**config.mk**
```make
export PLATFORM = asap7
export DESIGN_NAME = quad_encoder_channel
export DESIGN_NICKNAME = d
export VERILOG_FILES = /design/src/rtl/quad_encoder_channel.sv
export SDC_FILE = /design/constraint.sdc
export NUM_CORES = 1
export LEC_CHECK = 0
export BUFFER_PORTS_ARGS = -buffer_cell BUFx2_ASAP7_75t_R
export CORE_MARGIN = 1
export CORE_UTILIZATION = 40
export CORNER = WC
export DETAILED_ROUTE_END_ITERATION = 6
export PLACE_DENSITY_LB_ADDON = 0.05
export SYNTH_ARGS = -nofsm -noshare
export SYNTH_HDL_FRONTEND = slang
export SYNTH_SLANG_ARGS = --single-unit
export TNS_END_PERCENT = 1
```
**constraint.sdc**
```tcl
# times in ps, capacitances in fF
create_clock -name clk -period 1532 [get_ports clk]
set_input_delay 306.4 -clock clk [delete_from_list [all_inputs] [get_ports clk]]
set_output_delay 306.4 -clock clk [all_outputs]
set_load 3 [all_outputs]
```
**src/rtl/quad_encoder_channel.sv**
```systemverilog
// Single-axis quadrature decoder: synchronises and filters A/B/I, then decodes x1/x2/x4
// into a signed position with optional CPR wrap, index handling and illegal-step detection.
module quad_encoder_channel #(
  parameter int WIDTH        = 32,
  parameter int CNT_WIDTH    = 16,
  parameter int FILTER_DEPTH = 4
) (
  input  logic                 clk,
  input  logic                 Reset,
  input  logic                 a_in,
  input  logic                 b_in,
  input  logic                 i_in,
  input  logic [WIDTH-1:0]     load_data,
  input  logic                 set_cpr,
  input  logic                 set_position,
  input  logic                 cpr_en,
  input  logic [1:0]           decode_mode,
  input  logic [1:0]           index_mode,
  input  logic                 clear_error,
  output logic [WIDTH-1:0]     position,
  output logic [WIDTH-1:0]     index_position,
  output logic [CNT_WIDTH-1:0] index_count,
  output logic                 direction,
  output logic                 step,
  output logic                 error
);

  localparam logic [7:0] FILT_LAST = 8'(FILTER_DEPTH - 1);

  logic [2:0] raw_in;
  logic [2:0] filt;

  assign raw_in = {i_in, b_in, a_in};

  // Lines 0/1/2 = A/B/I: two-flop synchroniser followed by a persistence filter.
  for (genvar gi = 0; gi < 3; gi++) begin : g_line
    logic       sync1_q, sync1_d;
    logic       sync2_q, sync2_d;
    logic       filt_q, filt_d;
    logic [7:0] cnt_q, cnt_d;

    always_comb begin
      sync1_d = raw_in[gi];
      sync2_d = sync1_q;
      filt_d  = filt_q;
      cnt_d   = 8'd0;
      if (sync2_q != filt_q) begin
        if (cnt_q == FILT_LAST) filt_d = sync2_q;
        else                    cnt_d  = cnt_q + 8'd1;
      end
    end

    always_ff @(posedge clk or posedge Reset) begin
      if (Reset) begin
        sync1_q <= 1'b0;
        sync2_q <= 1'b0;
        filt_q  <= 1'b0;
        cnt_q   <= 8'd0;
      end else begin
        sync1_q <= sync1_d;
        sync2_q <= sync2_d;
        filt_q  <= filt_d;
        cnt_q   <= cnt_d;
      end
    end

    assign filt[gi] = filt_q;
  end

  // Gray-sequence phase of an (A,B) pair: 00 -> 01 -> 11 -> 10 is CW.
  function automatic logic [1:0] phase_of(input logic [1:0] ab);
    case (ab)
      2'b00:   phase_of = 2'd0;
      2'b01:   phase_of = 2'd1;
      2'b11:   phase_of = 2'd2;
      default: phase_of = 2'd3;
    endcase
  endfunction

  logic [1:0]           prev_ab_q, prev_ab_d;
  logic                 primed_q, primed_d;
  logic                 index_prev_q, index_prev_d;
  logic [WIDTH-1:0]     position_q, position_d;
  logic [WIDTH-1:0]     index_position_q, index_position_d;
  logic [WIDTH-1:0]     cpr_q, cpr_d;
  logic [CNT_WIDTH-1:0] index_count_q, index_count_d;
  logic                 direction_q, direction_d;
  logic                 step_q, step_d;
  logic                 error_q, error_d;

  logic [1:0] ab_cur;
  logic       a_chg, b_chg, fwd, rev, illegal;
  logic       qual_cw, qual_ccw, count_cw, count_ccw;
  logic       cpr_active, index_evt;

  assign ab_cur = {filt[0], filt[1]};

  always_comb begin
    prev_ab_d        = ab_cur;
    primed_d         = 1'b1;
    index_prev_d     = filt[2];
    position_d       = position_q;
    index_position_d = index_position_q;
    cpr_d            = cpr_q;
    index_count_d    = index_count_q;
    direction_d      = direction_q;
    step_d           = 1'b0;
    error_d          = error_q;

    a_chg   = prev_ab_q[1] ^ ab_cur[1];
    b_chg   = prev_ab_q[0] ^ ab_cur[0];
    fwd     = (phase_of(ab_cur) == phase_of(prev_ab_q) + 2'd1);
    rev     = (phase_of(ab_cur) == phase_of(prev_ab_q) - 2'd1);
    illegal = primed_q & a_chg & b_chg;

    case (decode_mode)
      2'd0: begin
        qual_cw  = (prev_ab_q == 2'b01) && (ab_cur == 2'b11);
        qual_ccw = (prev_ab_q == 2'b11) && (ab_cur == 2'b01);
      end
      2'd1: begin
        qual_cw  = a_chg;
        qual_ccw = a_chg;
      end
      default: begin
        qual_cw  = 1'b1;
        qual_ccw = 1'b1;
      end
    endcase

    count_cw   = primed_q & fwd & qual_cw;
    count_ccw  = primed_q & rev & qual_ccw;
    cpr_active = cpr_en && (cpr_q != '0);
    index_evt  = filt[2] & ~index_prev_q;

    if (count_cw) begin
      direction_d = 1'b1;
      step_d      = 1'b1;
      position_d  = (cpr_active && position_q == cpr_q - WIDTH'(1)) ? '0 : position_q + WIDTH'(1);
    end else if (count_ccw) begin
      direction_d = 1'b0;
      step_d      = 1'b1;
      position_d  = (cpr_active && position_q == '0) ? cpr_q - WIDTH'(1) : position_q - WIDTH'(1);
    end

    if (index_evt && index_mode != 2'd0) index_count_d = index_count_q + CNT_WIDTH'(1);
    if (index_evt && index_mode == 2'd3) index_position_d = position_q;
    if (index_evt && index_mode == 2'd2 && direction_q) position_d = '0;

    // Bus writes override any decoder-driven position change in the same clock.
    if (set_position) position_d = load_data;
    if (set_cpr)      cpr_d      = load_data;

    if (illegal)          error_d = 1'b1;
    else if (clear_error) error_d = 1'b0;
  end

  always_ff @(posedge clk or posedge Reset) begin
    if (Reset) begin
      prev_ab_q        <= 2'b00;
      primed_q         <= 1'b0;
      index_prev_q     <= 1'b0;
      position_q       <= '0;
      index_position_q <= '0;
      cpr_q            <= '0;
      index_count_q    <= '0;
      direction_q      <= 1'b0;
      step_q           <= 1'b0;
      error_q          <= 1'b0;
    end else begin
      prev_ab_q        <= prev_ab_d;
      primed_q         <= primed_d;
      index_prev_q     <= index_prev_d;
      position_q       <= position_d;
      index_position_q <= index_position_d;
      cpr_q            <= cpr_d;
      index_count_q    <= index_count_d;
      direction_q      <= direction_d;
      step_q           <= step_d;
      error_q          <= error_d;
    end
  end

  assign position       = position_q;
  assign index_position = index_position_q;
  assign index_count    = index_count_q;
  assign direction      = direction_q;
  assign step           = step_q;
  assign error          = error_q;

endmodule

```
# == Word-level counts from Yosys, hierarchy flattened ==
# Cells that the tools add are included.
# W data, S select, Z words.
# totals
register_bits,152
output_inout_bits,83
elab_cells,100
# op_classes
addsub,9
n_eq_ne,16
n_mux,22
bitwise,10
reduce_logical,21
# ops
op,n
$mux W32,6
$sub A32 B1 Y32 const B,2
$mux W8,6
$add A32 B1 Y32 const B,1
$eq A32 B32 Y1,1
$logic_not A32 Y1,1
$reduce_bool A32 Y1,1
$add A8 B1 Y8 const B,3
$eq A8 B2 Y1 const B,3
$add A16 B1 Y16 const B,1
$pmux W2 S3,2
$logic_and A1 B1 Y1,9
$eq A2 B2 Y1 const B,4
$and A1 B1 Y1,7
$eq A2 B1 Y1 const B,3
$logic_not A2 Y1,3
$mux W1,6
$reduce_and A2 Y1,3
$reduce_bool A2 Y1,3
$eq A2 B2 Y1,2
$pmux W1 S2,2
$reduce_bool A4 Y1,1
$ne A1 B1 Y1,3
$add A2 B1 Y2 const B,1
other kinds (3),4

# == Depth between registers and ports, before layout ==
# Gate-level depths: netlist of the first run.
# logic_depth
depth_word,10
mapped_depth,13

# == Worst setup path after synthesis of the first run ==
# Ideal clock, no wire load.
# synth_path
path_type,input port to flip-flop
start,input port index_mode[1]
end,register index_count_q[15] (netlist: index_count[15])
setup_ps,34.4
arrival_time_ps,846.7
required_time_ps,1497.6
slack_ps,650.8
cell_stages,10
path_buffers,0
cell_sequence,NOR2x1 > OR5x1 > OR3x1 > OR3x1 > OR3x1 > OR3x1 > OR3x1 > OR2x2 > OR3x1 > XNOR2x2
# synth_between
elab_chain_cells,2
# synth_rtl
item,line_no,text
start: declaration,18,"input logic [1:0] index_mode,"
$reduce_bool A2 Y1,146,if (index_evt && index_mode != 2'd0) index_count_d = index_count_q + CNT_WIDTH'(1);
$logic_and A1 B1 Y1,146,
end signal: assignment,177,index_count_q <= index_count_d;
end: declaration,86,"logic [CNT_WIDTH-1:0] index_count_q, index_count_d;"
# No other way between the ends.
# A chain may end at the register's enable or synchronous reset.

# == Worst setup path after layout of the first run ==
# layout_path
start,register cpr_q[1]
end,register position_q[23] (netlist: position[23])
# layout_between
elab_chain_cells,8
word_cells_on_any_way,12
cone_classes,add/sub: 1; eq/ne: 1; mux: 6; reduce/logical: 4
# layout_rtl
item,line_no,text
start: declaration,85,"logic [WIDTH-1:0] cpr_q, cpr_d;"
start signal: assignment,176,cpr_q <= cpr_d;
"parallel branches: the longest is 5 deep, another holds $sub A32 B1 Y32",-,
$mux W32 *,136,if (count_cw) begin
$mux W32 *,148,if (index_evt && index_mode == 2'd2 && direction_q) position_d = '0;
$mux W32 *,151,if (set_position) position_d = load_data;
end signal: assignment,174,position_q <= position_d;
end: declaration,83,"logic [WIDTH-1:0] position_q, position_d;"
# Every way passes the cells marked *. The select of a mux whose other input is x is not followed.

==> summary.md, run 1 <==
| Metric | Value |
|---|---|
| PnR worst setup slack | 601 ps |
| Top sig layer | M5 |
| R2R Path End | position[23] |
| Measured slew at the worst slew-check pin | 260 ps |
| Hold EP | g_line[1].sync2_q |
| CP max-delay cell | DFFASRHQNx1 |
| Final Max Slew Viols | 0 |
| RSZ-0062 raised after global routing | no |
| CP Capture Type | flop |
| Max incr delay on CP | 143 ps |
| Routed WL | 3770 µm |
| Tmin final | 931 ps |
| Wire length per cell | 2.53 µm |
| Core area | 379 µm² |
| Hold Crit Class | reg -> reg |
| Via count | 11,200 |
| PortBufs | 127 |
| Final Core Density | 0.456 |
| Num rows | 72 |
| Io pins | 128 |
| Vias per cell | 7.55 |
| Setup Skew | 8.73 ps |
| Pin count of the biggest net entering global routing | 78 |
| Register area share after synthesis | 0.376 |
| Fin. Hold Viols | 0 |
| Die Height | 21.6 µm |
| Share of the synthesized area in the top cell type | 0.376 |
| Most common cell in the netlist | DFFASRHQNx1 |
| # setup viols final | 0 |
| CP Class | reg -> reg |
| Pwr Density | 2840 nW/µm² |
| Synthesized area | 153 µm² |
| Slew headroom | 0.189 |
| Req. time, crit path | 1631 ps |
| Remaining DRCs | 0 |
| Post-DP HPWL | 2760 µm |
| FF-to-FF path depth | 11 |
| Ys Warns | 1 |
| DRT antenna net count | 0 |
| Number of global-route vias before repair | 9,823 |
| FF-to-FF Start | cpr_q[1] |
| CTS tree | done |
| Hold Path Cell Cnt | 1 |
| Dominant cells by area after synthesis | DFFASRHQNx1 38%, XNOR2x2 8.8%, NAND2x1 6.3% |
| Starting DRC count in detailed routing | 336 |
| Die area | 465 µm² |
| Hold path start | g_line[1].sync1_q |
| Post-Syn Instances | 1,107 |
| Final #Nets | 1,378 |
| Hold_buf cts | 0 |
| Distinct cells, synth | 38 |
| Max Clk Rate | 1070 MHz |
| Max cap viols | 0 |
| Power Total | 0.491 mW |
| Status | complete, no violations |
| CTS buffer count | 17 |
| Area leader, netlist | DFFASRHQNx1 |
| Clock transition at path regs | 24 ps |
| Async SR Flop Fraction | 1.00 |
| M4 WL | 276 µm |
| H-tree lvl count | 4 |
| Die X-Extent | 21.6 µm |
| Post-CTS Setup Bufs | 0 |
| Crit share post-route | 0.608 |
| Synth Flop Type | DFFASRHQNx1 |
| TritonRoute pass-1 iters | 4 |
| Post_cts resized | 0 |
| Max VDD drop | 0.000797 V |
| CP Data Arrival Time | 1029 ps |
| Crit-path leading delay family | simple AND/OR/NAND/NOR gates |
| Post-Route Setup TNS | 0 ps |
| M3 routed WL | 1770 µm |
| Startpoint Class | flop |
| R2R Setup Slk | 601 ps |
| # clock sinks | 152 |
| Root Driver | BUFx4 |
| GRT Util Overall | 0.0983 |
| Later-pin clock latency in the skew report | 131 ps |
| Synthesized area per cell | 0.138 µm² |
| First-pass GRT wire length | 5590 µm |
| Worst Path Max Fanout | 19 |
| Post-synth top cells | 152 x DFFASRHQNx1, 121 x INVx1, 111 x NAND2x1, 95 x OA21x2, 84 x XNOR2x2 |
| CP Cell Sequence | AND5x2, AND4x1, AND3x1, AOI211x1, NAND2x1, BUFx2, OA21x2, NAND2x1, OA211x2, OA21x2, AOI21x1 |
| Buf+Inv Stages, Crit Path | 1 |
| Pre-CTS setup slack | 511 ps |
| Routability Congestion | 0.617 |
| # diodes | 0 |
| Initial Utilization | 0.404 |
| Lkg Pwr | 1590 nW |
| Synthesized flop and latch total | 152 |
| Share of cells above drive strength 1 | 0.369 |
| CTS Buffer Depth | 2 |
| Synthesis-to-layout area growth | 13.0% |
| Grt ovf | 0 |
| M2 Wirelength | 1630 µm |
[registers in the layout, indices dropped and copies added (netlist names), 2 cells and up]
signal          flops
cpr_q              32
index_count        16
position           32
g_line.filt_q       3
g_line.sync2_q      3
g_line.cnt_q       24
g_line.sync1_q      3
prev_ab_q           2
index_position     32
[worst max-delay path by stage]
| stage | startpoint | to | slack, ps | cells past startpoint |
|---|---|---|---|---|
| 5_1_grt | cpr_q[1] | position[23] | 574 | 11 |
| 2_1_floorplan | Reset | cpr_q[0] | 498 | 1 |
| 3_3_place_gp | decode_mode[0] | position[23] | 525 | 10 |
| 4_1_cts | cpr_q[1] | position[23] | 609 | 11 |
| 6_report | cpr_q[1] | position[23] | 601 | 11 |
| 3_5_place_dp | decode_mode[0] | position[23] | 511 | 10 |
[layer usage]
metal,vias up,track usage
M1,4080,-
M2,6514,0.244
M3,553,0.188
M4,100,0.0264
M5,0,0.0251
M6,0,0
M7,-,0
[power breakdown]
part,internal [mW],leakage [nW],switching [mW]
clock network,0.0475,103,0.0391
registers,0.122,375,0.0434
logic,0.125,1110,0.112
[layout make-up]
type                    count  area [µm²]
repair buffers            135        9.93
flip-flops and latches    152        57.6
fillers                  2025         206
clock inverters            10        1.22
clock buffers              22        4.20
tie cells                 153        6.69
multi-input cells         753        83.8
well taps                 144        4.20
inverters                 121        5.37
[stage by stage]
step,hold WS [ps],std cells,instance area [µm²]
floorplan,67.2,1259,160
global route,68.4,1490,173
CTS,67.5,1490,173
finish,67.4,1490,173
detailed placement,67.6,1458,168
global placement,67.1,1458,168
[layout by cell type (no fill, tap or decap), types with 32 or more instances in the layout]
master,instances
NAND2x1,111
BUFx2,134
TIEHIx1,153
AND2x2,49
AND4x1,41
OA21x2,95
XNOR2x2,84
OA211x2,32
AO21x1,43
INVx1,119
OR3x1,54
DFFASRHQNx1,152
AND3x1,60
[kinds of logic after synthesis]
kind of cell,count (synthesis),synth area share
simple gates,386,0.241
compound gates,261,0.195
buf+inv,201,0.0762
flops,152,0.376
xor+xnor,106,0.111
other cells,1,0.000286
Power figures use the tool's default switching activity.
==> inputs of run 2 (changes only) <==
Clock period 1532 ps to 880 ps, I/O delays scaled along.
==> run 2 against run 1 <==
- clock skew up 2.5 ps
- maximum frequency up 16%
- final cell count up 1.8%
- first-iteration DRC count down 42%
- combinational power up 80%
- sequential cell count unchanged
- critical path depth down 1
- non-clock buffer count up 29
- largest cell class unchanged
- highest routed layer unchanged
==> summary.md, run 2 (synthesized netlist as in run 1, its figures left out) <==
| Metric | Value |
|---|---|
| Status | complete, no violations |
| Clock transition at path regs | 24 ps (about the same) |
| Final Core Density | 0.461 (+0.00442) |
| PnR worst setup slack | 76.8 ps (-524 ps) |
| CTS Buffer Depth | 2 (unchanged) |
| Number of global-route vias before repair | 9,843 (+0.20%) |
| Clock power share | 0.168 (-0.009) |
| Setup Skew | 11.2 ps (+2.49 ps) |
| Worst Path Max Fanout | 21 (+2) |
| Die area | 465 µm² (unchanged) |
| Routed WL | 3880 µm (+3.0%) |
| Wire length per cell | 2.56 µm (+1.2%) |
| M4 WL | 300 µm (+8.7%) |
| # diodes | 0 (unchanged) |
| Top sig layer | M5 |
| Pwr Density | 4880 nW/µm² (+72%) |
| Max VDD drop | 0.00127 V (+60%) |
| Crit share post-route | 0.913 (+0.305) |
| Req. time, crit path | 997 ps (-634 ps) |
| # clock sinks | 152 (unchanged) |
| M2 Wirelength | 1660 µm (+1.9%) |
| Startpoint Class | flop |
| Tmin final | 803 ps (-128 ps) |
| Fin area | 175 µm² (+0.97%) |
| Max cap viols | 0 (unchanged) |
| Vias per cell | 7.51 (-0.49%) |
| Commonest non-fill, non-tap cells in the layout | 162 x BUFx2, 153 x TIEHIx1, 152 x DFFASRHQNx1 |
| Io pins | 128 (unchanged) |
| CP Cell Sequence | AND4x1, AND4x1, XNOR2x2, XNOR2x2, AND4x1, AND4x1, AND5x2, NOR2x2, AO22x1, AO222x2 |
| Commonest non-fill, non-tap cell in the layout | BUFx2 |
| Slew headroom | 0.160 (-0.0287) |
| Post-DP HPWL | 2890 µm (+4.5%) |
| Via count | 11,400 (+1.3%) |
| CTS buffer count | 17 (unchanged) |
| GRT Util Overall | 0.101 (+0.00297) |
| Pre-CTS setup slack | 74.0 ps (-437 ps) |
| DRT antenna net count | 0 (unchanged) |
| CP Class | reg -> reg |
| CP Data Arrival Time | 920 ps (-109 ps) |
| Post-Route Setup TNS | 0 ps (unchanged) |
| Num rows | 72 (unchanged) |
| First-pass GRT wire length | 5730 µm (+2.5%) |
| PortBufs | 127 (unchanged) |
| Switching Share | 0.393 (-0.00278) |
| TritonRoute pass-1 iters | 4 (unchanged) |
| Synthesis-to-layout area growth | 14.1% |
| Post_cts resized | 0 (unchanged) |
| CTS tree | done |
| Sequential fraction of design power | 0.329 (-0.009) |
| Pin count of the biggest net entering global routing | 66 (-15%) |
| Hold_buf cts | 0 (unchanged) |
| # setup viols final | 0 (unchanged) |
| Crit-path leading delay family | simple AND/OR/NAND/NOR gates |
| Post-CTS Setup Bufs | 0 (unchanged) |
| Most frequent cell on the critical path | AND4x1 |
| Lkg Pwr | 1630 nW (+2.1%) |
| Share of cells above drive strength 1 | 0.382 (+0.0124) |
| Measured slew at the worst slew-check pin | 269 ps (+9.17 ps) |
| Die Height | 21.6 µm (unchanged) |
| Buf+Inv Stages, Crit Path | 0 (-1) |
| Routability Congestion | 0.644 (+4.5%) |
| Remaining DRCs | 0 (unchanged) |
| M3 routed WL | 1800 µm (+1.6%) |
| CP max-delay cell | DFFASRHQNx1 |
| Sw power | 0.335 mW (+73%) |
| Proportion of power drawn by combinational gates | 0.503 (+0.018) |
| Root Driver | BUFx4 |
| Final #Nets | 1,407 (+2.1%) |
| Starting DRC count in detailed routing | 194 (-42%) |
| Core area | 379 µm² (unchanged) |
| Placed cell area | 170 µm² (+1.4%) |
| Int Power | 0.516 mW (+75%) |
| RSZ-0062 raised after global routing | no |
| Max Clk Rate | 1250 MHz (+16%) |
| Grt ovf | 0 (unchanged) |
| Hold Crit Class | in -> reg |
| Die X-Extent | 21.6 µm (unchanged) |
| Max incr delay on CP | 130 ps (-13 ps) |
| Later-pin clock latency in the skew report | 133 ps (+2 ps) |
| Final Max Slew Viols | 0 (unchanged) |
| CP Capture Type | flop |
| Fin. Hold Viols | 0 (unchanged) |
| H-tree lvl count | 4 (unchanged) |
| Initial Utilization | 0.404 (unchanged) |
==> run 2: cell type report <==
| cell class | count | area, µm² |
|---|---|---|
| Clock buffer | 24 | 4.34 |
| Fill cell | 2062 | 204 |
| Multi-Input combinational cell | 753 | 83.8 |
| Clock inverter | 6 | 0.481 |
| Tie cell | 153 | 6.69 |
| Inverter | 121 | 5.39 |
| Timing Repair Buffer | 164 | 12.2 |
| Sequential cell | 152 | 57.6 |
| Tap cell | 144 | 4.20 |
==> run 2: final timing paths <==
kind                              startpoint                 end  slack, ps  depth (start not counted)
hold reg to reg            g_line[2].sync1_q   g_line[2].sync2_q         68                          1
max in group asynchronous              Reset     index_count[11]        588                          3
setup reg to reg                   cpr_q[11]        position[16]         77                         10
hold / removal                          i_in   g_line[2].sync1_q         44                          1
min in group asynchronous              Reset  index_position[27]         77                          2
setup / recovery                   cpr_q[11]        position[16]         77                         10
==> run 2: stage by stage <==
stage,hold WS (ps),total power [mW],cells
after global placement,68.0,0.713,1487
after global routing,30.4,0.888,1517
after CTS,37.6,0.858,1517
after floorplan,67.2,0.630,1259
after detailed placement,68.0,0.713,1487
final,44.0,0.853,1517
==> run 2: power by group through the flow <==
stage	Combinational [mW]	Sequential, mW	Clock [mW]
floorplan	0.381	0.250	0
global placement	0.430	0.283	0
detailed placement	0.431	0.282	0
CTS	0.432	0.280	0.146
global route	0.451	0.285	0.152
finish	0.429	0.280	0.144
==> run 2: per-layer routing <==
| layer | track usage | vias to the layer above |
|---|---|---|
| M1 | - | 4136 |
| M7 | 0 | - |
| M4 | 0.0282 | 107 |
| M2 | 0.252 | 6553 |
| M5 | 0.0280 | 0 |
| M3 | 0.191 | 599 |
| M6 | 0 | 0 |
==> inputs of run 3 (changes only) <==
Settings changed: ABC_AREA set to 1.
==> run 3 against run 2 <==
- clock power increased by 3%
- combinational power grew 17%
- critical path type unchanged
- core utilization down 0.38 points
- largest power group unchanged
- final cell count increased by 18%
- highest routed layer unchanged
- total power is 9.1% higher
- area after synthesis up 13%
- worst hold slack got worse by 5.0 ps
- maximum frequency down 4.0%
- synthesized cell count up 25%
==> summary.md, run 3 <==
| Metric | Value |
|---|---|
| CP Class | reg -> reg |
| Synthesized area per cell | 0.125 µm² (-9.7%) |
| Hold Crit Class | in -> reg |
| Most common cell in the netlist | NOR2x1 |
| Synthesis-to-layout area growth | 12.6% |
| Hold EP | g_line[1].sync1_q |
| Share of the synthesized area in the top cell type | 0.334 (-0.0428) |
| Pwr Density | 4780 nW/µm² (-2.0%) |
| Number of global-route vias before repair | 11,400 (+15%) |
| Commonest non-fill, non-tap cells in the layout | 212 x NOR2x1, 200 x INVx1, 170 x NAND2x1 |
| M2 Wirelength | 1660 µm (-0.12%) |
| Dominant cells by area after synthesis | DFFASRHQNx1 33%, NOR2x1 11%, NAND2x1 8.6% |
| Int Power | 0.514 mW (-0.40%) |
| Clock power share | 0.160 (-0.008) |
| TritonRoute pass-1 iters | 4 (unchanged) |
| Remaining DRCs | 0 (unchanged) |
| FF-to-FF Start | cpr_q[2] |
| PnR worst setup slack | 43.0 ps (-33.9 ps) |
| # diodes | 0 (unchanged) |
| Tmin final | 837 ps (+33.9 ps) |
| Lkg Pwr | 1730 nW (+6.2%) |
| PortBufs | 127 (unchanged) |
| Max cap viols | 0 (unchanged) |
| Clock transition at path regs | 24 ps (about the same) |
| Crit share post-route | 0.951 (+0.0385) |
| Core area | 426 µm² (+12%) |
| Synthesized area | 173 µm² (+13%) |
| Measured slew at the worst slew-check pin | 250 ps (-18.6 ps) |
| Via count | 12,100 (+6.2%) |
| Pre-CTS setup slack | 48.1 ps (-25.9 ps) |
| Initial Utilization | 0.406 (+0.00194) |
| Smallest hold slack | 39.0 ps (-5.04 ps) |
| Synth Flop Type | DFFASRHQNx1 |
| First-pass GRT wire length | 6180 µm (+7.8%) |
| Root Driver | BUFx4 |
| FF-to-FF path depth | 15 (+5) |
| Area leader, netlist | DFFASRHQNx1 |
| Die X-Extent | 22.8 µm (+5.6%) |
| Setup Skew | 12.1 ps (+0.836 ps) |
| GRT Util Overall | 0.0971 (-0.00415) |
| M3 routed WL | 1930 µm (+7.6%) |
| Filler cell count | 2,416 (+17%) |
| Final #Nets | 1,676 (+19%) |
| Post-CTS Setup Bufs | 0 (unchanged) |
| Final Core Density | 0.457 (-0.00381) |
| Pin count of the biggest net entering global routing | 87 (+32%) |
| Switching Share | 0.445 (+0.0527) |
| # setup viols final | 0 (unchanged) |
| Sw power | 0.414 mW (+24%) |
| Commonest non-fill, non-tap cell in the layout | NOR2x1 |
| R2R Setup Slk | 43 ps (-34 ps) |
| Status | complete, no violations |
| Area taken by multi-input logic gates | 100 µm² (+19%) |
| Later-pin clock latency in the skew report | 139 ps (+6 ps) |
| Max VDD drop | 0.00169 V (+32%) |
| Num rows | 76 (+5.6%) |
| Slew headroom | 0.218 (+0.0581) |
| Grt ovf | 0 (unchanged) |
| Fin. Hold Viols | 0 (unchanged) |
| Post-DP HPWL | 3040 µm (+5.2%) |
| H-tree lvl count | 4 (unchanged) |
| Proportion of power drawn by combinational gates | 0.540 (+0.037) |
| CTS tree | done |
| Wire length per cell | 2.22 µm (-13%) |
| Reg area | 57.6 µm² (unchanged) |
| CP Capture Type | flop |
| Routed WL | 3990 µm (+2.8%) |
| Worst Path Max Fanout | 25 (+19%) |
| CTS buffer count | 17 (unchanged) |
| Req. time, crit path | 1005 ps (+8 ps) |
| Sequential fraction of design power | 0.299 (-0.030) |
| Vias per cell | 6.74 (-10%) |
| Routability Congestion | 0.594 (-7.7%) |
| CTS Buffer Depth | 2 (unchanged) |
| Post-Syn Instances | 1,383 (+25%) |
| Hold path start | b_in |
| Register area share after synthesis | 0.334 (-0.0428) |
| Distinct cells, synth | 36 (-5.3%) |
| Die area | 519 µm² (+12%) |
| # clock sinks | 152 (unchanged) |
| M4 WL | 256 µm (-15%) |
| Share of cells above drive strength 1 | 0.227 (-0.154) |
| Max Clk Rate | 1190 MHz (-4.0%) |
| Final Max Slew Viols | 0 (unchanged) |
| CP Data Arrival Time | 962 ps (+42 ps) |
| DRT antenna net count | 0 (unchanged) |
| Ys Warns | 1 (unchanged) |
| Die Height | 22.8 µm (+5.6%) |
| Io pins | 128 (unchanged) |
| Starting DRC count in detailed routing | 220 (+13%) |
| Async SR Flop Fraction | 1.00 (unchanged) |
| R2R Path End | position[1] |
| Synthesized flop and latch total | 152 (unchanged) |
| Startpoint Class | flop |
| Hold Path Cell Cnt | 1 (unchanged) |
| RSZ-0062 raised after global routing | yes |
| Post-synth top cells | 212 x NOR2x1, 204 x INVx1, 170 x NAND2x1, 152 x DFFASRHQNx1, 102 x OAI21x1 |
[run 3: changes by cell type after synthesis, sizes merged, moves of 46 or more]
cell / before / now
XNOR2: 86 / 9
NOR2: 14 / 219
AOI21: 23 / 76
NAND2: 111 / 178
INV: 121 / 207
OAI21: 23 / 102
AO21: 43 / 91
XOR2: 20 / 76
OR3: 54 / 8
[run 3: repair_timing]
item,4_1_cts,5_1_grt
endpoints found under the setup margin,0,1
endpoints found under the hold margin,0,0
hold buffers,0,0
gates resized for setup,0,0
[run 3: worst max-delay path by stage]
stage                  start            to  cells past startpoint
floorplan           cpr_q[2]  position[23]                     16
finish              cpr_q[2]   position[1]                     15
detailed placement  cpr_q[2]   position[1]                     15
global placement    cpr_q[2]   position[1]                     15
global route        cpr_q[2]   position[1]                     15
CTS                 cpr_q[2]   position[1]                     15
[run 3: critical path: stages, from the launching register on]
cell	delay (ps)
DFFASRHQNx1	116
NAND2x1	69
NOR2x2	73
NAND2x2	69
NOR2x2	63
AND2x2	51
AOI21x1	41
NAND2x1	25
NOR2x1	21
NAND2x1	19
NOR3x1	28
NAND2x2	22
NOR2x2	112
NOR2x1	54
OAI21x1	30
AOI21x1	19
[run 3: per-layer routing]
metal | global-route usage | vias up | part of all wire
M5 | 0.0292 | 0 | 0.036
M7 | 0 | - | 0
M3 | 0.191 | 459 | 0.48
M4 | 0.0308 | 119 | 0.064
M1 | - | 4690 | -
M6 | 0 | 0 | 0
M2 | 0.225 | 6831 | 0.41
[run 3: cell families after synthesis]
kind of cell / after synthesis / synth area share
other: 1 / 0.000253
flip-flops: 152 / 0.334
AO/OA/AOI/OAI: 336 / 0.207
AND/OR/NAND/NOR: 529 / 0.293
XOR/XNOR: 85 / 0.0792
buffers and inverters: 280 / 0.0870
[run 3: final cells by class]
cell class | instances | area share
clock buffer | 21 | 0.0205
inverter | 207 | 0.0474
multi-input combinational | 950 | 0.514
tie | 153 | 0.0344
sequential | 152 | 0.296
tap | 152 | 0.0228
clock inverter | 11 | 0.00667
timing repair buffer | 150 | 0.0577
[run 3: through the flow]
stage / area (µm²) / TNS (ps) / power, mW / cells
after global routing: 194 / -4.18 / 0.973 / 1796
after detailed placement: 189 / 0 / 0.787 / 1764
final: 194 / 0 / 0.930 / 1796
after floorplan: 179 / 0 / 0.698 / 1535
after global placement: 189 / 0 / 0.786 / 1764
after CTS: 194 / 0 / 0.939 / 1796
[run 3: power by group through the flow]
| stage | registers (mW) | clock network [mW] | logic [mW] |
|---|---|---|---|
| 2_1_floorplan | 0.252 | 0 | 0.446 |
| 3_3_place_gp | 0.282 | 0 | 0.504 |
| 3_5_place_dp | 0.282 | 0 | 0.505 |
| 4_1_cts | 0.279 | 0.153 | 0.507 |
| 5_1_grt | 0.283 | 0.159 | 0.531 |
| 6_report | 0.278 | 0.149 | 0.502 |
